File: src/rtl/hazard_scoreboard_if.sv
// Hazard unit bundle: pipeline register addresses/controls in, forwarding
// selects and stall/flush controls out. The datapath owns the master side.
interface hazard_scoreboard_if #(
    parameter int unsigned REG_AW = 5,
    parameter int unsigned CNT_W  = 16
);
    logic [REG_AW-1:0] rsD, rtD, rsE, rtE;
    logic [REG_AW-1:0] WriteRegE, WriteRegM, WriteRegW;
    logic              RegWriteE, RegWriteM, RegWriteW;
    logic              MemtoRegE, MemtoRegM;
    logic              BranchD, JumpD, start_multD, mfhiloD;
    logic [1:0]        ForwardAE, ForwardBE;
    logic              ForwardAD, ForwardBD;
    logic              StallF, StallD, FlushD, FlushE;
    logic              mult_busy;
    logic [CNT_W-1:0]  stall_count;

    modport master (
        output rsD, rtD, rsE, rtE, WriteRegE, WriteRegM, WriteRegW,
               RegWriteE, RegWriteM, RegWriteW, MemtoRegE, MemtoRegM,
               BranchD, JumpD, start_multD, mfhiloD,
        input  ForwardAE, ForwardBE, ForwardAD, ForwardBD,
               StallF, StallD, FlushD, FlushE, mult_busy, stall_count
    );

    modport slave (
        input  rsD, rtD, rsE, rtE, WriteRegE, WriteRegM, WriteRegW,
               RegWriteE, RegWriteM, RegWriteW, MemtoRegE, MemtoRegM,
               BranchD, JumpD, start_multD, mfhiloD,
        output ForwardAE, ForwardBE, ForwardAD, ForwardBD,
               StallF, StallD, FlushD, FlushE, mult_busy, stall_count
    );
endinterface

File: src/rtl/hazard_scoreboard.sv
// Pipeline hazard unit with forwarding, load-use/branch stalls, a HI/LO
// scoreboard for the multi-cycle mult/div unit and a registered jump squash.
// Optional stall-cycle counter is built only when HAZARD_PERF_EN is defined;
// otherwise stall_count is tied to zero.
module hazard_scoreboard #(
    parameter int unsigned REG_AW   = 5,
    parameter int unsigned MULT_LAT = 4,
    parameter int unsigned CNT_W    = 16
) (
    input  logic               clk,
    input  logic               reset,
    hazard_scoreboard_if.slave hz
);
    localparam logic [7:0] LAT8 = 8'(MULT_LAT);

    logic [7:0] mult_cnt;
    logic       jflush;
    logic       lwstall, branchstall, multstall, anystall;
    logic       busy;

    // Register 0 is hardwired zero, so it never creates a dependency.
    function automatic logic hit(input logic [REG_AW-1:0] src,
                                 input logic [REG_AW-1:0] dst,
                                 input logic              we);
        return we && (src != '0) && (src == dst);
    endfunction

    // Forwarding selects: M stage has priority over W stage.
    always_comb begin
        hz.ForwardAE = 2'b00;
        hz.ForwardBE = 2'b00;
        if (hit(hz.rsE, hz.WriteRegM, hz.RegWriteM))      hz.ForwardAE = 2'b10;
        else if (hit(hz.rsE, hz.WriteRegW, hz.RegWriteW)) hz.ForwardAE = 2'b01;
        if (hit(hz.rtE, hz.WriteRegM, hz.RegWriteM))      hz.ForwardBE = 2'b10;
        else if (hit(hz.rtE, hz.WriteRegW, hz.RegWriteW)) hz.ForwardBE = 2'b01;
        hz.ForwardAD = hit(hz.rsD, hz.WriteRegM, hz.RegWriteM);
        hz.ForwardBD = hit(hz.rtD, hz.WriteRegM, hz.RegWriteM);
    end

    // Stall detection: load-use, branch operand not ready, mult/div busy.
    always_comb begin
        busy        = (mult_cnt != 8'd0);
        lwstall     = hz.MemtoRegE &&
                      (hit(hz.rsD, hz.WriteRegE, 1'b1) || hit(hz.rtD, hz.WriteRegE, 1'b1));
        branchstall = hz.BranchD &&
                      ((hz.RegWriteE &&
                        (hit(hz.rsD, hz.WriteRegE, 1'b1) || hit(hz.rtD, hz.WriteRegE, 1'b1))) ||
                       (hz.MemtoRegM &&
                        (hit(hz.rsD, hz.WriteRegM, 1'b1) || hit(hz.rtD, hz.WriteRegM, 1'b1))));
        multstall   = busy && (hz.start_multD || hz.mfhiloD);
        anystall    = lwstall || branchstall || multstall;
        hz.StallF    = anystall;
        hz.StallD    = anystall;
        hz.FlushE    = anystall;
        hz.FlushD    = jflush;
        hz.mult_busy = busy;
    end

    // Mult/div scoreboard: load latency on issue, otherwise count down to zero.
    always_ff @(posedge clk or posedge reset) begin
        if (reset)                             mult_cnt <= '0;
        else if (hz.start_multD && !anystall)  mult_cnt <= LAT8;
        else if (mult_cnt != 8'd0)             mult_cnt <= mult_cnt - 8'd1;
    end

    // Jump squash: kill the wrong-path fetch once the jump leaves Decode.
    always_ff @(posedge clk or posedge reset) begin
        if (reset) jflush <= 1'b0;
        else       jflush <= hz.JumpD && !anystall;
    end

`ifdef HAZARD_PERF_EN
    logic [CNT_W-1:0] stall_cnt;

    // Saturating count of stalled Decode cycles.
    always_ff @(posedge clk or posedge reset) begin
        if (reset)                               stall_cnt <= '0;
        else if (anystall && (stall_cnt != '1))  stall_cnt <= stall_cnt + CNT_W'(1);
    end

    assign hz.stall_count = stall_cnt;
`else
    assign hz.stall_count = '0;
`endif
endmodule

File: src/flat_wrapper.sv
// flat-port wrapper written by rule: the top's interface ports become plain ports
module hazard_scoreboard_flat 
#(
    parameter int unsigned REG_AW   = 5,
    parameter int unsigned MULT_LAT = 4,
    parameter int unsigned CNT_W    = 16
)
  (clk, reset, hz_rsD, hz_rtD, hz_rsE, hz_rtE, hz_WriteRegE, hz_WriteRegM, hz_WriteRegW, hz_RegWriteE, hz_RegWriteM, hz_RegWriteW, hz_MemtoRegE, hz_MemtoRegM, hz_BranchD, hz_JumpD, hz_start_multD, hz_mfhiloD, hz_ForwardAE, hz_ForwardBE, hz_ForwardAD, hz_ForwardBD, hz_StallF, hz_StallD, hz_FlushD, hz_FlushE, hz_mult_busy, hz_stall_count);
  hazard_scoreboard_if #(.REG_AW(REG_AW), .CNT_W(CNT_W)) hz_i ();
  input  logic clk;
  input  logic reset;
  input wire logic [$bits(hz_i.rsD)-1:0] hz_rsD;
  input wire logic [$bits(hz_i.rtD)-1:0] hz_rtD;
  input wire logic [$bits(hz_i.rsE)-1:0] hz_rsE;
  input wire logic [$bits(hz_i.rtE)-1:0] hz_rtE;
  input wire logic [$bits(hz_i.WriteRegE)-1:0] hz_WriteRegE;
  input wire logic [$bits(hz_i.WriteRegM)-1:0] hz_WriteRegM;
  input wire logic [$bits(hz_i.WriteRegW)-1:0] hz_WriteRegW;
  input wire logic [$bits(hz_i.RegWriteE)-1:0] hz_RegWriteE;
  input wire logic [$bits(hz_i.RegWriteM)-1:0] hz_RegWriteM;
  input wire logic [$bits(hz_i.RegWriteW)-1:0] hz_RegWriteW;
  input wire logic [$bits(hz_i.MemtoRegE)-1:0] hz_MemtoRegE;
  input wire logic [$bits(hz_i.MemtoRegM)-1:0] hz_MemtoRegM;
  input wire logic [$bits(hz_i.BranchD)-1:0] hz_BranchD;
  input wire logic [$bits(hz_i.JumpD)-1:0] hz_JumpD;
  input wire logic [$bits(hz_i.start_multD)-1:0] hz_start_multD;
  input wire logic [$bits(hz_i.mfhiloD)-1:0] hz_mfhiloD;
  output wire logic [$bits(hz_i.ForwardAE)-1:0] hz_ForwardAE;
  output wire logic [$bits(hz_i.ForwardBE)-1:0] hz_ForwardBE;
  output wire logic [$bits(hz_i.ForwardAD)-1:0] hz_ForwardAD;
  output wire logic [$bits(hz_i.ForwardBD)-1:0] hz_ForwardBD;
  output wire logic [$bits(hz_i.StallF)-1:0] hz_StallF;
  output wire logic [$bits(hz_i.StallD)-1:0] hz_StallD;
  output wire logic [$bits(hz_i.FlushD)-1:0] hz_FlushD;
  output wire logic [$bits(hz_i.FlushE)-1:0] hz_FlushE;
  output wire logic [$bits(hz_i.mult_busy)-1:0] hz_mult_busy;
  output wire logic [$bits(hz_i.stall_count)-1:0] hz_stall_count;
  assign hz_i.rsD = hz_rsD;
  assign hz_i.rtD = hz_rtD;
  assign hz_i.rsE = hz_rsE;
  assign hz_i.rtE = hz_rtE;
  assign hz_i.WriteRegE = hz_WriteRegE;
  assign hz_i.WriteRegM = hz_WriteRegM;
  assign hz_i.WriteRegW = hz_WriteRegW;
  assign hz_i.RegWriteE = hz_RegWriteE;
  assign hz_i.RegWriteM = hz_RegWriteM;
  assign hz_i.RegWriteW = hz_RegWriteW;
  assign hz_i.MemtoRegE = hz_MemtoRegE;
  assign hz_i.MemtoRegM = hz_MemtoRegM;
  assign hz_i.BranchD = hz_BranchD;
  assign hz_i.JumpD = hz_JumpD;
  assign hz_i.start_multD = hz_start_multD;
  assign hz_i.mfhiloD = hz_mfhiloD;
  assign hz_ForwardAE = hz_i.ForwardAE;
  assign hz_ForwardBE = hz_i.ForwardBE;
  assign hz_ForwardAD = hz_i.ForwardAD;
  assign hz_ForwardBD = hz_i.ForwardBD;
  assign hz_StallF = hz_i.StallF;
  assign hz_StallD = hz_i.StallD;
  assign hz_FlushD = hz_i.FlushD;
  assign hz_FlushE = hz_i.FlushE;
  assign hz_mult_busy = hz_i.mult_busy;
  assign hz_stall_count = hz_i.stall_count;
  hazard_scoreboard #(.REG_AW(REG_AW), .MULT_LAT(MULT_LAT), .CNT_W(CNT_W)) u_core (.clk(clk), .reset(reset), .hz(hz_i));
endmodule
File: config.mk
export PLATFORM = ihp-sg13g2
export DESIGN_NAME = hazard_scoreboard_flat
export DESIGN_NICKNAME = d
export VERILOG_FILES = /design/src/rtl/hazard_scoreboard_if.sv /design/src/rtl/hazard_scoreboard.sv /design/src/flat_wrapper.sv
export SDC_FILE = /design/constraint.sdc
export NUM_CORES = 1
export LEC_CHECK = 0
export BUFFER_PORTS_ARGS = -buffer_cell sg13g2_buf_2
export CAP_MARGIN = 40
export CORE_MARGIN = 20
export CORE_UTILIZATION = 40
export CTS_BUF_LIST = sg13g2_buf_8
export DETAILED_ROUTE_END_ITERATION = 7
export PLACE_DENSITY = 0.73
export SKIP_CTS_REPAIR_TIMING = 1
export SKIP_LAST_GASP = 1
export SYNTH_ARGS = -nofsm -noshare
export SYNTH_HDL_FRONTEND = slang
export SYNTH_SLANG_ARGS = --single-unit
File: constraint.sdc
create_clock -name clk -period 1.3 [get_ports clk]
set_input_delay 0.13 -clock clk [delete_from_list [all_inputs] [get_ports clk]]
set_output_delay 0.13 -clock clk [all_outputs]
set_load 0.01 [all_outputs]
File: ihp-sg13g2_excerpts/config.mk
# Excerpt of ihp-sg13g2/config.mk
# A value set with ?= is a default, which the design's own settings replace.
export DONT_USE_CELLS += \
sg13g2_lgcp_1 \
sg13g2_sighold \
sg13g2_slgcp_1 \
sg13g2_dfrbp_2
export IO_PLACER_V ?= Metal2
export IO_PLACER_H ?= Metal3
export MIN_ROUTING_LAYER    ?= Metal2
export MAX_ROUTING_LAYER    ?= Metal5
File: ihp-sg13g2_excerpts/tech.lef
# Excerpt of ihp-sg13g2/lef/sg13g2_tech.lef
LAYER Metal2
  TYPE ROUTING ;
  DIRECTION VERTICAL ;
  PITCH 0.48 ;
  WIDTH 0.20 ;
END Metal2
LAYER Metal3
  TYPE ROUTING ;
  DIRECTION HORIZONTAL ;
  PITCH 0.42 ;
  WIDTH 0.20 ;
END Metal3
LAYER Metal4
  TYPE ROUTING ;
  DIRECTION VERTICAL ;
  PITCH 0.48 ;
  WIDTH 0.20 ;
END Metal4
LAYER Metal5
  TYPE ROUTING ;
  DIRECTION HORIZONTAL ;
  PITCH 0.42 ;
  WIDTH 0.20 ;
END Metal5
# Excerpt of ihp-sg13g2/lef/sg13g2_stdcell.lef
SITE CoreSite
  CLASS CORE ;
  SIZE 0.48 BY 3.78 ;
END CoreSite
File: ihp-sg13g2_excerpts/setRC.tcl
# Excerpt of ihp-sg13g2/setRC.tcl
# Resistance in kohm and capacitance in pF, per um of wire. Final timing uses extracted values instead.
set_layer_rc -layer Metal2 -resistance 2.53519E-03 -capacitance 1.69121E-04
set_layer_rc -layer Metal3 -resistance 1.54329E-03 -capacitance 1.82832E-04
set_layer_rc -layer Metal4 -resistance 6.31424E-04 -capacitance 1.66454E-04
set_layer_rc -layer Metal5 -resistance 6.84051E-04 -capacitance 8.57431E-05
set_wire_rc -signal -resistance 2.07259E-03 -capacitance 1.73072E-04
set_wire_rc -clock -resistance 2.48603E-03 -capacitance 1.44812E-04
File: ihp-sg13g2_excerpts/cells.lib
/* Parts of the Liberty data used for synthesis and timing (excerpt, values as in the source). It
   holds, for a selection of cell families, the type with the most total area after synthesis of the
   first run. It also covers part of the worst setup path after synthesis of the first run. Some of
   that path's arcs have their delay table, in full. Other cells, attributes and tables are omitted.
   */
/* ihp-sg13g2/lib/sg13g2_stdcell_typ_1p20V_25C.lib */
library (sg13g2_stdcell_typ_1p20V_25C) {
  delay_model : table_lookup;
  capacitive_load_unit (1,pf);
  leakage_power_unit : "1pW";
  time_unit : "1ns";
  voltage_unit : "1V";
  nom_temperature : 25;
  nom_voltage : 1.2;
  operating_conditions (sg13g2_stdcell_typ_1p20V_25C) {
    process : 1;
    temperature : 25;
    voltage : 1.2;
  }
  lu_table_template (TIMING_DELAY_7x7ds1) {
    variable_1 : input_net_transition;
    variable_2 : total_output_net_capacitance;
  }
  cell (sg13g2_buf_1) {
    area : 7.2576;
    cell_leakage_power : 110.317;
    pin (X) {
      direction : "output";
      function : "A";
    }
    pin (A) {
      direction : "input";
      capacitance : 0.00226339;
    }
  }
  cell (sg13g2_dfrbpq_1) {
    area : 48.9888;
    cell_leakage_power : 510.516;
    pin (Q) {
      direction : "output";
      function : "IQ";
    }
    pin (CLK) {
      direction : "input";
      capacitance : 0.00276968;
    }
    pin (D) {
      direction : "input";
      capacitance : 0.00141962;
    }
    pin (RESET_B) {
      direction : "input";
      capacitance : 0.00508666;
    }
    ff (IQ,IQN) {
      clear : "RESET_B'";
      clocked_on : "CLK";
      next_state : "D";
    }
  }
  cell (sg13g2_inv_2) {
    area : 7.2576;
    pin (Y) {
      direction : "output";
      function : "!(A)";
      timing () {
        related_pin : "A";
        timing_sense : negative_unate;
        timing_type : combinational;
        cell_fall (TIMING_DELAY_7x7ds1) {
          index_1 ("0.0186, 0.0966, 0.174, 0.3294, 0.6408, 1.263, 2.5074");
          index_2 ("0.001, 0.0468, 0.078, 0.1296, 0.216, 0.36, 0.6");
          values ( \
            "0.0173028, 0.0716669, 0.106156, 0.163123, 0.258475, 0.417396, 0.68226", \
            "0.0342181, 0.117249, 0.15504, 0.213225, 0.308645, 0.46743, 0.732307", \
            "0.0429622, 0.15119, 0.195612, 0.259395, 0.357625, 0.516723, 0.781222", \
            "0.0539328, 0.201876, 0.259013, 0.336465, 0.4471, 0.613105, 0.878538", \
            "0.0687964, 0.27678, 0.354385, 0.456963, 0.594909, 0.787725, 1.07158", \
            "0.0883517, 0.380479, 0.491683, 0.632519, 0.819937, 1.06572, 1.40555", \
            "0.113438, 0.515765, 0.676644, 0.88139, 1.14059, 1.48104, 1.92428" \
          );
        }
      }
    }
    pin (A) {
      direction : "input";
      capacitance : 0.00567488;
    }
  }
  cell (sg13g2_nor4_2) {
    area : 21.7728;
    pin (Y) {
      direction : "output";
      function : "!(A+B+C+D)";
      timing () {
        related_pin : "C";
        timing_sense : negative_unate;
        timing_type : combinational;
        cell_rise (TIMING_DELAY_7x7ds1) {
          index_1 ("0.0186, 0.0966, 0.174, 0.3294, 0.6408, 1.263, 2.5074");
          index_2 ("0.001, 0.0468, 0.078, 0.1296, 0.216, 0.36, 0.6");
          values ( \
            "0.0914896, 0.366506, 0.550948, 0.855455, 1.36546, 2.2153, 3.6316", \
            "0.115165, 0.392629, 0.577629, 0.883228, 1.39341, 2.24354, 3.6603", \
            "0.13108, 0.416917, 0.602156, 0.908036, 1.41844, 2.26848, 3.6865", \
            "0.153907, 0.466131, 0.653109, 0.959166, 1.47017, 2.32141, 3.73868", \
            "0.184139, 0.555214, 0.753106, 1.06475, 1.57717, 2.42881, 3.84633", \
            "0.230443, 0.693614, 0.92144, 1.25852, 1.78741, 2.64101, 4.05772", \
            "0.308915, 0.898428, 1.17894, 1.57503, 2.16212, 3.05847, 4.48963" \
          );
        }
      }
    }
    pin (A) {
      direction : "input";
      capacitance : 0.00575888;
    }
    pin (B) {
      direction : "input";
      capacitance : 0.00571716;
    }
    pin (C) {
      direction : "input";
      capacitance : 0.00567206;
    }
    pin (D) {
      direction : "input";
      capacitance : 0.00553397;
    }
  }
  cell (sg13g2_or4_1) {
    area : 14.5152;
    pin (X) {
      direction : "output";
      function : "(A+B+C+D)";
      timing () {
        related_pin : "B";
        timing_sense : positive_unate;
        timing_type : combinational;
        cell_fall (TIMING_DELAY_7x7ds1) {
          index_1 ("0.0186, 0.0966, 0.174, 0.3294, 0.6408, 1.263, 2.5074");
          index_2 ("0.001, 0.0234, 0.039, 0.0648, 0.108, 0.18, 0.3");
          values ( \
            "0.181325, 0.268258, 0.309495, 0.371542, 0.469797, 0.630878, 0.897487", \
            "0.207851, 0.294941, 0.336359, 0.39829, 0.496781, 0.65741, 0.924235", \
            "0.227657, 0.315357, 0.35701, 0.419156, 0.517663, 0.678368, 0.945088", \
            "0.258387, 0.349032, 0.391333, 0.45422, 0.553224, 0.714335, 0.981001", \
            "0.302247, 0.398725, 0.442148, 0.507058, 0.606433, 0.768389, 1.03559", \
            "0.357029, 0.466293, 0.512459, 0.57855, 0.680087, 0.842298, 1.10993", \
            "0.432133, 0.563084, 0.615348, 0.686853, 0.790873, 0.955316, 1.22272" \
          );
        }
      }
    }
    pin (A) {
      direction : "input";
      capacitance : 0.00258785;
    }
    pin (B) {
      direction : "input";
      capacitance : 0.00249715;
    }
    pin (C) {
      direction : "input";
      capacitance : 0.00246439;
    }
    pin (D) {
      direction : "input";
      capacitance : 0.00238229;
    }
  }
  cell (sg13g2_xor2_1) {
    area : 14.5152;
    cell_leakage_power : 184.817;
    pin (X) {
      direction : "output";
      function : "(A^B)";
    }
    pin (A) {
      direction : "input";
      capacitance : 0.00574527;
    }
    pin (B) {
      direction : "input";
      capacitance : 0.00513561;
    }
  }
}
* Word level (Yosys, flattened, before mapping)
Cells that the tools add are included.
Word-level totals: register bits 9, bits of input ports 46, output and inout bits 27, word-level logic and storage cells 53
Operators by class: $add $sub $neg 1, eq/ne operators 8, muxes and demuxes 6, reduce and logical (&&, ||, !) cells 36
Operator list (count):
- equality test 5 bit | 8
- logical AND 1 bit | 23
- nonzero test 5 bit | 4
- two-way mux 8 bit | 2
- nonzero test 8 bit | 1
- subtractor 8 x 1 -> 8 bit, second input constant | 1
- logical OR 1 bit | 6
- two-way mux 2 bit | 2
- two-way mux 1 bit | 2
- nonzero test 2 bit | 1
- zero test 1 bit | 1

* Depth between registers and ports, before layout
Gate-level depths: netlist of the first run.
word-level depth 11, gate-level depth with buffers 7, mapped depth without buffers 5

* Worst setup path before layout of the first run
OpenSTA, ideal clock, no wires.
kind register to output, from reg u_core.mult_cnt[1], to out hz_StallD, arrival 1.111 ns, data required time 1.170 ns, setup slack 0.059 ns, stages on the path, launching flop included 8, cells stage by stage dfrbpq_1 > or4_1 > buf_4 > nor4_2 > inv_2 > o21ai_1 > nand3_1 > buf_1
Between the ends: word-level cells in the longest chain between the ends 3
RTL lines:
- start: declaration | line hazard_scoreboard.sv:16 | logic [7:0] mult_cnt;
- start signal: assignment | line hazard_scoreboard.sv:63 | else if (mult_cnt != 8'd0) mult_cnt <= mult_cnt - 8'd1;
- nonzero test 8 bit | line hazard_scoreboard.sv:42 | busy = (mult_cnt != 8'd0);
- net hz_mult_busy | line flat_wrapper.sv:36 | output wire logic [$bits(hz_i.mult_busy)-1:0] hz_mult_busy;
- logical AND 1 bit | line hazard_scoreboard.sv:50 | multstall = busy && (hz.start_multD || hz.mfhiloD);
- logical OR 1 bit | line hazard_scoreboard.sv:51 | anystall = lwstall || branchstall || multstall;
- end: declaration | line flat_wrapper.sv:33 | output wire logic [$bits(hz_i.StallD)-1:0] hz_StallD;
The timed path passes the listed nets, and every way through them passes these cells.

* Final worst setup path of the first run
from in hz_rtD[0], to out hz_StallD
Between the ends: word-level cells in the longest chain between the ends 8, elaborated cells between the ends (all ways) 14, those cells by class eq/ne: 2; reduce/logical: 12
RTL lines:
- start: declaration | line flat_wrapper.sv:13 | input wire logic [$bits(hz_i.rtD)-1:0] hz_rtD;
- equality test 5 bit or nonzero test 5 bit (tied branches) | line hazard_scoreboard.sv:25 | return we && (src != '0) && (src == dst);
- logical AND 1 bit | line hazard_scoreboard.sv:25
- logical OR 1 bit, on equally long branches | line hazard_scoreboard.sv:44, hazard_scoreboard.sv:47, hazard_scoreboard.sv:49
- logical AND 1 bit, on equally long branches | line hazard_scoreboard.sv:46, hazard_scoreboard.sv:48
- logical OR 1 bit | line hazard_scoreboard.sv:47 | (hit(hz.rsD, hz.WriteRegE, 1'b1) || hit(hz.rtD, hz.WriteRegE, 1'b1))) ||
- logical AND 1 bit | line hazard_scoreboard.sv:45 | branchstall = hz.BranchD &&
- logical OR 1 bit * (2 in a row) | line hazard_scoreboard.sv:51
Every way passes the cells marked *; elsewhere a longest branch is shown, timed or not.

* The excerpt's cells in the synthesized netlist of the first run
Instances and area:
- dfrbpq_1 | count 9, total area 440.9 µm²
- xor2_1 | count 22, total area 319.3 µm²
- buf_1 | count 18, total area 130.6 µm²
- nor4_2 | count 1, total area 21.8 µm²
- or4_1 | count 1, total area 14.5 µm²
- inv_2 | count 1, total area 7.3 µm²
- types not in the excerpt (22) | count 83, total area 883.5 µm²
- total | count 135, total area 1818.0 µm²

* Slew, load and delay along the worst setup path after synthesis of the first run
OpenSTA, ideal clock, no wires.
Start of the path: kind register to output, clock arrival at the launching flip-flop 0.0000 ns
Arc by arc:
- dfrbpq_1 | arc CLK->Q, edges rise->fall, input slew 0.0000 ns, load capacitance 0.0143 pF, cell delay 0.1779 ns, output arrival 0.1779 ns
- or4_1 | arc B->X, edges fall->fall, input slew 0.0527 ns, load capacitance 0.0036 pF, cell delay 0.2028 ns, output arrival 0.3807 ns
- buf_4 | arc A->X, edges fall->fall, input slew 0.0438 ns, load capacitance 0.0241 pF, cell delay 0.0906 ns, output arrival 0.4714 ns
- nor4_2 | arc C->Y, edges fall->rise, input slew 0.0339 ns, load capacitance 0.0184 pF, cell delay 0.2006 ns, output arrival 0.6720 ns
- inv_2 | arc A->Y, edges rise->fall, input slew 0.2142 ns, load capacitance 0.0193 pF, cell delay 0.0932 ns, output arrival 0.7652 ns
- o21ai_1 | arc B1->Y, edges fall->rise, input slew 0.0681 ns, load capacitance 0.0056 pF, cell delay 0.0600 ns, output arrival 0.8252 ns
- nand3_1 | arc C->Y, edges rise->fall, input slew 0.0907 ns, load capacitance 0.0145 pF, cell delay 0.1654 ns, output arrival 0.9906 ns
- buf_1 | arc A->X, edges fall->fall, input slew 0.1429 ns, load capacitance 0.0100 pF, cell delay 0.1205 ns, output arrival 1.1112 ns
At the end point: arrival 1.1112 ns, data required time 1.1700 ns, setup slack 0.0588 ns

==> results of run 1 <==
## metal layers
metal | track usage (%) | up-vias
Metal5 | 0 | -
Metal4 | 0 | 0
Metal3 | 10.0 | 23
Metal2 | 15.9 | 460
Metal1 | - | 572
## sequential cells by signal (all words and copies together), names as in the netlist
| register | count |
|---|---|
| u_core.mult_cnt | 8 |
| u_core.hz.FlushD | 1 |
## placed cells by master, fill, tap and decap left out, drive strengths merged, types with 3 or more instances in the layout
master,Yosys,layout
a221oi,4,4
buf,19,66
dfrbpq,9,9
inv,4,5
nand2,7,7
nand4,4,4
nor2,3,3
nor2b,3,3
nor3,9,9
nor4,9,9
o21ai,6,6
or2,6,6
tielo,1,16
xnor2,16,16
xor2,22,22
## layout make-up
class	count	area, sq um	share of cell area, %
clock inverter	1	5.44	0.224
timing repair buffer	63	559	23.0
clock buffer	3	70.8	2.91
inverter	4	23.6	0.971
multi-input combinational	102	1210	49.9
tie	16	116	4.78
sequential	9	443	18.2
## logic make-up (layout without fill, tap and decap cells)
| family | after synthesis | in the layout | synth area share [%] |
|---|---|---|---|
| AND/OR/NAND/NOR | 50 | 50 | 27.1 |
| XOR/XNOR | 38 | 38 | 30.3 |
| AO/OA/AOI/OAI | 14 | 14 | 8.58 |
| buffers and inverters | 23 | 71 | 9.28 |
| flip-flops | 9 | 9 | 24.3 |
| other | 1 | 16 | 0.399 |
## worst max-delay path, stage by stage
cell and delay (ps):
buf_2 70, nor4_1 210, a221oi_1 170, a22oi_1 130, nand3b_1 110, nand3_1 140
buf_2 130
## worst min-delay path by stage
stage / to / slack, ps / depth (start not counted)
4_1_cts: u_core.hz.FlushD / 170 / 2
6_report: u_core.hz.FlushD / 170 / 2
5_1_grt: u_core.hz.FlushD / 180 / 2
2_1_floorplan: u_core.hz.FlushD / 220 / 1
3_3_place_gp: u_core.mult_cnt[5] / 270 / 1
3_5_place_dp: u_core.mult_cnt[5] / 270 / 1
## through the flow
stage | TNS, ps | setup slack [ps] | utilization, % | instances
3_5_place_dp | 0 | 88.5 | 53.5 | 190
2_1_floorplan | 0 | 58.8 | - | 150
6_report | 0 | 76.2 | 56.3 | 198
3_3_place_gp | 0 | 122 | 53.5 | 190
5_1_grt | 0 | 1.77 | 56.3 | 198
4_1_cts | -5.71 | -3.78 | 55.3 | 194
## power by group through the flow
stage	registers [uW]	clock network (uW)	logic [uW]
3_5_place_dp	559	0	361
3_3_place_gp	557	0	348
5_1_grt	563	259	425
2_1_floorplan	549	0	246
6_report	554	244	385
4_1_cts	556	248	362
==> metrics, run 1 <==
# nets final ~250; Metal2 WL 2820 um; reg2reg start u_core.mult_cnt[0]; Worst setup SP type primary input; antenna-violating nets left 0; CP Capture Type primary output; worst hold path class primary input to flop; Hold WS 170 ps; vias post-DR 1055; Syn. warnings 1; number of global-route vias before repair 1155; initial antenna violation count 0; RSZ-0062 raised after global routing false; power per cell area 487 nW/um^2; setup violators final 0; DIE WIDTH 107 um; VDD IR max 1.45 mV; crit path capture hz_StallD; Die H roughly 110 um; Worst Tran Pin Value 220 ps; placed inst area 2310 sq um; critical-path maximum fanout 3; Post-Synthesis Cell Area 1820 sq um; Die ar. 11500 sq um; top-count cell post-synth xor2_1; Synth Instances 135; Yosys top cell area share between 20% and 30%; Worst R2R Setup Slack 270 ps; Root Driver buf_8; Tcrit/Tclk final 94.1%; Slew Viols, Final 0; HP Start hz_JumpD; area leader, netlist dfrbpq_1; residual DRC count 0; Max transition margin 91.2%; DR WL/cell 26.3 um; Crit Path Category primary input to primary output; WP data arrival 1090 ps; Initial Utilization 42.1%; fillers roughly 270; largest net degree at the start of global routing 7; sequential area share after synthesis between 20% and 30%; Worst EP required 1170 ps; Seq pwr share 46.8%; share of cells above drive strength 1 32.3%; clock sinks 9; area added between synthesis and finish 33.6%; via/cell ratio 5.33; MaxCap Viol Count 0; Comb pwr share between 30% and 40%; initial drt markers 53; H-tree depth 1; grt ovf 0; outcome completed; Clock Power Share 20.6%; Clock Path Buffers 2; core area 4320 sq um; overall routed net length 5200 um; Layout Skew ~0.75 ps; top cells by area, synth dfrbpq_1 (24%), xor2_1 (18%), xnor2_1 (13%); highest metal used Metal4; #FFs+latches synth 9; CTS buffer count 3; max-fanout violation count 0; Pwr Total ~1200 uW; syn_area_per_cell between 10 and 15 sq um; Total Routing Usage GR 6.30%; Fmax 817 MHz; ant diodes 0; switching share of power roughly a quarter; Well Taps 0; hold violation count in the final report 0; DPL Wire Length 4560 um; worst reg2reg path depth 5; CTS tree built; Commonest cells post-synth xor2_1 (22), buf_1 (18), xnor2_1 (16), dfrbpq_1 (9), nor3_1 (9); Primary FF master, synth dfrbpq_1; clock slew at reported path FFs 20 ps; I/O pin count 73; min Tclk post-route 1220 ps; P_int 880 uW; first-pass GRT wire length between 7000 and 8000 um; GP Congestion 0.609; Setup crit start hz_rtD[0]; Metal4 Routed Length 91 um; Row Count 17; fin area roughly 2400 sq um; Clk Latency, worst-skew pair between 100 and 150 ps; TritonRoute pass-1 iters 4; count of cell types in the netlist 28; Metal3 Wirelength roughly 2300 um; Reg-to-Reg End u_core.mult_cnt[5]; Leak 0.127 uW; IO Port Bufs 56; Psw 303 uW
Note: power is estimated with default switching activity, not from simulation.
==> inputs of run 2 (changes only) <==
--- a/config.mk
+++ b/config.mk
@@ -8,10 +8,10 @@
 export BUFFER_PORTS_ARGS = -buffer_cell sg13g2_buf_2
 export CAP_MARGIN = 40
 export CORE_MARGIN = 20
-export CORE_UTILIZATION = 40
+export CORE_UTILIZATION = 46
 export CTS_BUF_LIST = sg13g2_buf_8
 export DETAILED_ROUTE_END_ITERATION = 7
-export PLACE_DENSITY = 0.73
+export PLACE_DENSITY = 0.83
 export SKIP_CTS_REPAIR_TIMING = 1
 export SKIP_LAST_GASP = 1
 export SYNTH_ARGS = -nofsm -noshare
==> run 2 against run 1 <==
  * Setup slack better by 6.6 ps
  * Routed wire length decreased by 1.6%
  * Hold slack gained 7.9 ps
  * Via count rose by 3.8%
  * Die area is 8.3% lower
  * Register-to-register slack worse by 20 ps
  * Clock-buffer cell count stayed put
  * Critical path depth fell by 1
  * Sequential share of layout area up 0.16 points
==> metrics, run 2 (synthesized netlist as in run 1, its figures left out) <==
outcome completed; Worst R2R Setup Slack 250 ps; DR WL/cell 26.4 um; Fmax 822 MHz; Hold Crit Depth 2; Layout Skew 1.32 ps; switching share of power 25.2%; core area around 3500 sq um; Well Taps 0; I/O pin count 73; Seq pwr share 48.1%; Max transition margin roughly 91%; Die H 103 um; via/cell ratio 5.64; Comb pwr share 31.4%; CTS tree built; first-pass GRT wire length 7730 um; Pwr Total 1160 uW; Initial Utilization between 50% and 60%; initial antenna violation count 0; CP Capture Type primary output; Die ar. 10600 sq um; hold violation count in the final report 0; leading cell types in the layout, fill and taps excluded buf_2 (56), xor2_1 (22), xnor2_1 (16), tielo (16); share of cells above drive strength 1 32.5%; setup violators final 0; TritonRoute pass-1 iters 4; worst hold path class primary input to flop; area added between synthesis and finish 31.9%; WP data arrival 1090 ps; grt ovf 0; Row Count 15; CTS buffer count 3; max-fanout violation count 0; Crit Path Category flop to primary output; GP Congestion 0.618; antenna-violating nets left 0; Total Routing Usage GR around 6.7%; Hold Path Sink u_core.hz.FlushD; DIE WIDTH 103 um; RSZ-0062 raised after global routing false; reg2reg start u_core.mult_cnt[0]; HP Start hz_JumpD; clock sinks 9; worst reg2reg path depth 6; Clk Latency, worst-skew pair 120 ps; P_int 867 uW; critical-path maximum fanout 4; Root Driver buf_8; residual DRC count 0; Worst setup SP type flop; ant diodes 0; DPL Wire Length 4590 um; commonest non-fill, non-tap cell in the layout buf_2; overall routed net length 5120 um; setup TNS 0 ps; MaxCap Viol Count 0; Leak between 0.08 and 0.09 uW; Tcrit/Tclk final 93.6%; max reg flops 8; Clock Path Buffers 2; Setup crit start u_core.mult_cnt[0]; utilization after layout 67.8%; Slew Viols, Final 0; Worst EP required 1170 ps; largest net degree at the start of global routing 7; largest reg by FF count u_core.mult_cnt; setup slack after layout 82.8 ps; IO Port Bufs 56; Place WS 71.6 ps; clock slew at reported path FFs 20 ps; initial drt markers 83; number of global-route vias before repair ~1200; vias post-DR between 1000 and 1500; # nets final 241; power per cell area 483 nW/um^2; min Tclk post-route roughly 1200 ps; Psw 293 uW; VDD IR max 2.85 mV; Reg-to-Reg End u_core.mult_cnt[2]; Worst Tran Pin Value roughly 220 ps; Clock Power Share 20.6%; H-tree depth 1
[run 2: per-layer routing]
layer	share of wire [%]	global-route usage [%]	wire, um	vias up
Metal3	47	11.1	2400	42
Metal2	49	16.2	2510	491
Metal1	-	-	-	562
Metal4	4.1	0.0455	209	0
Metal5	0	0	0	-
[run 2: worst max-delay path: stages, from the launching register on]
cell	delay, ps
dfrbpq_1	190
or4_1	240
nor4_2	140
inv_2	70
o21ai_1	60
nand3_1	140
buf_2	120
[run 2: power groups by stage]
stage	clock network (uW)	registers (uW)	logic, uW
floorplan	0	549	246
global placement	0	555	346
detailed placement	0	559	357
CTS	243	556	358
global route	252	564	401
finish	239	557	364
[run 2: worst max-delay path by stage]
stage	depth (start not counted)	end
after floorplan	7	hz_StallD
after global placement	7	hz_FlushE
after detailed placement	7	hz_StallF
after CTS	6	hz_StallF
after global routing	7	hz_FlushE
final	6	hz_StallF
[run 2: layout make-up]
cell class,count,area (sq um)
clock buffer,3,70.8
clock inverter,1,5.44
fill,181,1140
inverter,4,23.6
multi-input combinational,102,1210
sequential,9,441
tie,16,116
timing repair buffer,59,530
[run 2: per-stage QoR]
stage / cell area [sq um] / instances / hold slack (ps)
final: 2400 / 194 / 177
after global routing: 2400 / 194 / 180
after CTS: 2390 / 194 / 177
after detailed placement: 2310 / 190 / 266
after global placement: 2310 / 190 / 265
after floorplan: 1930 / 150 / 224
==> inputs of run 3 (changes only) <==
--- a/config.mk
+++ b/config.mk
@@ -5,7 +5,7 @@
 export SDC_FILE = /design/constraint.sdc
 export NUM_CORES = 1
 export LEC_CHECK = 0
-export BUFFER_PORTS_ARGS = -buffer_cell sg13g2_buf_2
+export BUFFER_PORTS_ARGS = -buffer_cell sg13g2_buf_4
 export CAP_MARGIN = 40
 export CORE_MARGIN = 20
 export CORE_UTILIZATION = 46
@@ -14,6 +14,7 @@
 export PLACE_DENSITY = 0.83
 export SKIP_CTS_REPAIR_TIMING = 1
 export SKIP_LAST_GASP = 1
+export SLEW_MARGIN = 15
 export SYNTH_ARGS = -nofsm -noshare
 export SYNTH_HDL_FRONTEND = slang
 export SYNTH_SLANG_ARGS = --single-unit
==> run 3 against run 2 <==
  * Global-route usage rose by 0.58 points
  * First-iteration DRC count fell by 16%
  * Non-clock buffer count rose by 4
  * Hold slack got worse by 3.2 ps
  * Routed wire length rose by 3.3%
  * Final cell count rose by 2.1%
  * Critical path depth did not move
  * Via count rose by 2.4%
  * Clock power rose by 3%
  * Cell area rose by 13%
  * Largest power group unchanged
==> metrics, run 3 (synthesized netlist as in run 1, its figures left out) <==
outcome completed; Die ar. 10600 sq um; Place WS 120 ps; DIE WIDTH 103 um; placed inst area 2620 sq um; # nets final 245; Metal2 WL 2520 um; clock slew at reported path FFs 20 ps; FF/Latch Area roughly 440 sq um; CP Capture Type primary output; setup violators final 0; Total Routing Usage GR 7.25%; utilization after layout between 70% and 80%; Hold Crit Depth 2; P_int 914 uW; grt ovf 0; worst reg2reg path depth 7; Psw 303 uW; first-pass GRT wire length between 8000 and 9000 um; antenna-violating nets left 0; WP data arrival about 1100 ps; critical-path maximum fanout 4; Comb pwr share 34.1%; VDD IR max 5.67 mV; ant diodes 0; number of global-route vias before repair approximately 1200; Metal3 Wirelength around 2600 um; Metal4 Routed Length 203 um; Clk Latency, worst-skew pair between 100 and 150 ps; TritonRoute pass-1 iters 4; initial antenna violation count 0; Clock Power Share about a fifth; power per cell area 447 nW/um^2; CTS buffer count 3; Tcrit/Tclk final 96.1%; Layout Skew 1.91 ps; area of the multi-input gates 1200 sq um; Root Driver buf_8; Initial Utilization 51.4%; fillers 159; leading cell types in the layout, fill and taps excluded buf_4 (56), xor2_1 (22), xnor2_1 (16), tielo (16); hold violation count in the final report 0; core area 3540 sq um; Leak 0.0740 uW; H-tree depth 1; min Tclk post-route 1250 ps; Worst setup SP type flop; Hold WS 174 ps; Slew Viols, Final 0; Die H 103 um; max reg flops 8; Row Count 15; residual DRC count 0; Well Taps 0; largest net degree at the start of global routing 7; worst hold path class primary input to flop; setup slack after layout 50.2 ps; GP Congestion 0.609; initial drt markers 70; MaxCap Viol Count 0; fin area 2720 sq um; setup TNS 0 ps; CTS tree built; vias post-DR 1121; area added between synthesis and finish 49.7%; Worst Tran Pin Value 221 ps; Clock Path Buffers 2; share of cells above drive strength 1 a little under a third; overall routed net length 5280 um; IO Port Bufs 56; switching share of power 24.9%; I/O pin count 73; Max transition margin 91.2%; via/cell ratio 5.66; largest reg by FF count u_core.mult_cnt; clock sinks 9; max-fanout violation count 0; Worst EP required 1170 ps; Crit Path Category flop to primary output; Seq pwr share 45.8%; commonest non-fill, non-tap cell in the layout buf_4; Fmax 800 MHz; DR WL/cell around 27 um; DPL Wire Length 4760 um
## run 3: changes by cell type in the layout (fill, tap and decap cells not counted)
| cell | delta |
|---|---|
| buf_1 | +4 |
| buf_2 | -56 |
| buf_4 | +56 |
| nor4_1 | +1 |
| nor4_2 | -1 |
## run 3: cell type report
| cell class | instances | area share [%] |
|---|---|---|
| clock buffers | 3 | 2.60 |
| clock inverters | 1 | 0.200 |
| inverters | 4 | 0.867 |
| multi-input cells | 102 | 44.1 |
| flip-flops and latches | 9 | 16.2 |
| tie cells | 16 | 4.27 |
| repair buffers | 63 | 31.7 |
## run 3: power groups by stage
stage	sequential, uW	clock, uW	combinational (uW)
after global placement	555	0	392
after CTS	557	249	406
final	557	245	415
after global routing	563	258	460
after floorplan	549	0	246
after detailed placement	559	0	404
## run 3: worst paths after layout
path,from,to,slack (ps)
min reg2reg,u_core.mult_cnt[5],u_core.mult_cnt[5],280
max,u_core.mult_cnt[1],hz_FlushE,50
min in group asynchronous,reset,u_core.mult_cnt[6],290
max in group asynchronous,reset,u_core.mult_cnt[0],810
min,hz_JumpD,u_core.hz.FlushD,170
max reg2reg,u_core.mult_cnt[1],u_core.mult_cnt[2],180
## run 3: worst max-delay path: stages (launching register included)
cell and delay (ps):
dfrbpq_1 200, or4_1 240, nor4_2 140, inv_2 70
o21ai_1 60, nand3_1 160, buf_4 130
## run 3: metal layers
layer,global-route usage [%],part of all wire (%)
Metal5,0,0
Metal2,17.5,48
Metal3,12.2,48
Metal4,0,3.8
## run 3: per-stage QoR
step           power (uW)  cells
2_1_floorplan         795    150
3_3_place_gp          948    190
3_5_place_dp          963    190
4_1_cts              1210    194
5_1_grt              1280    198
6_report             1220    198
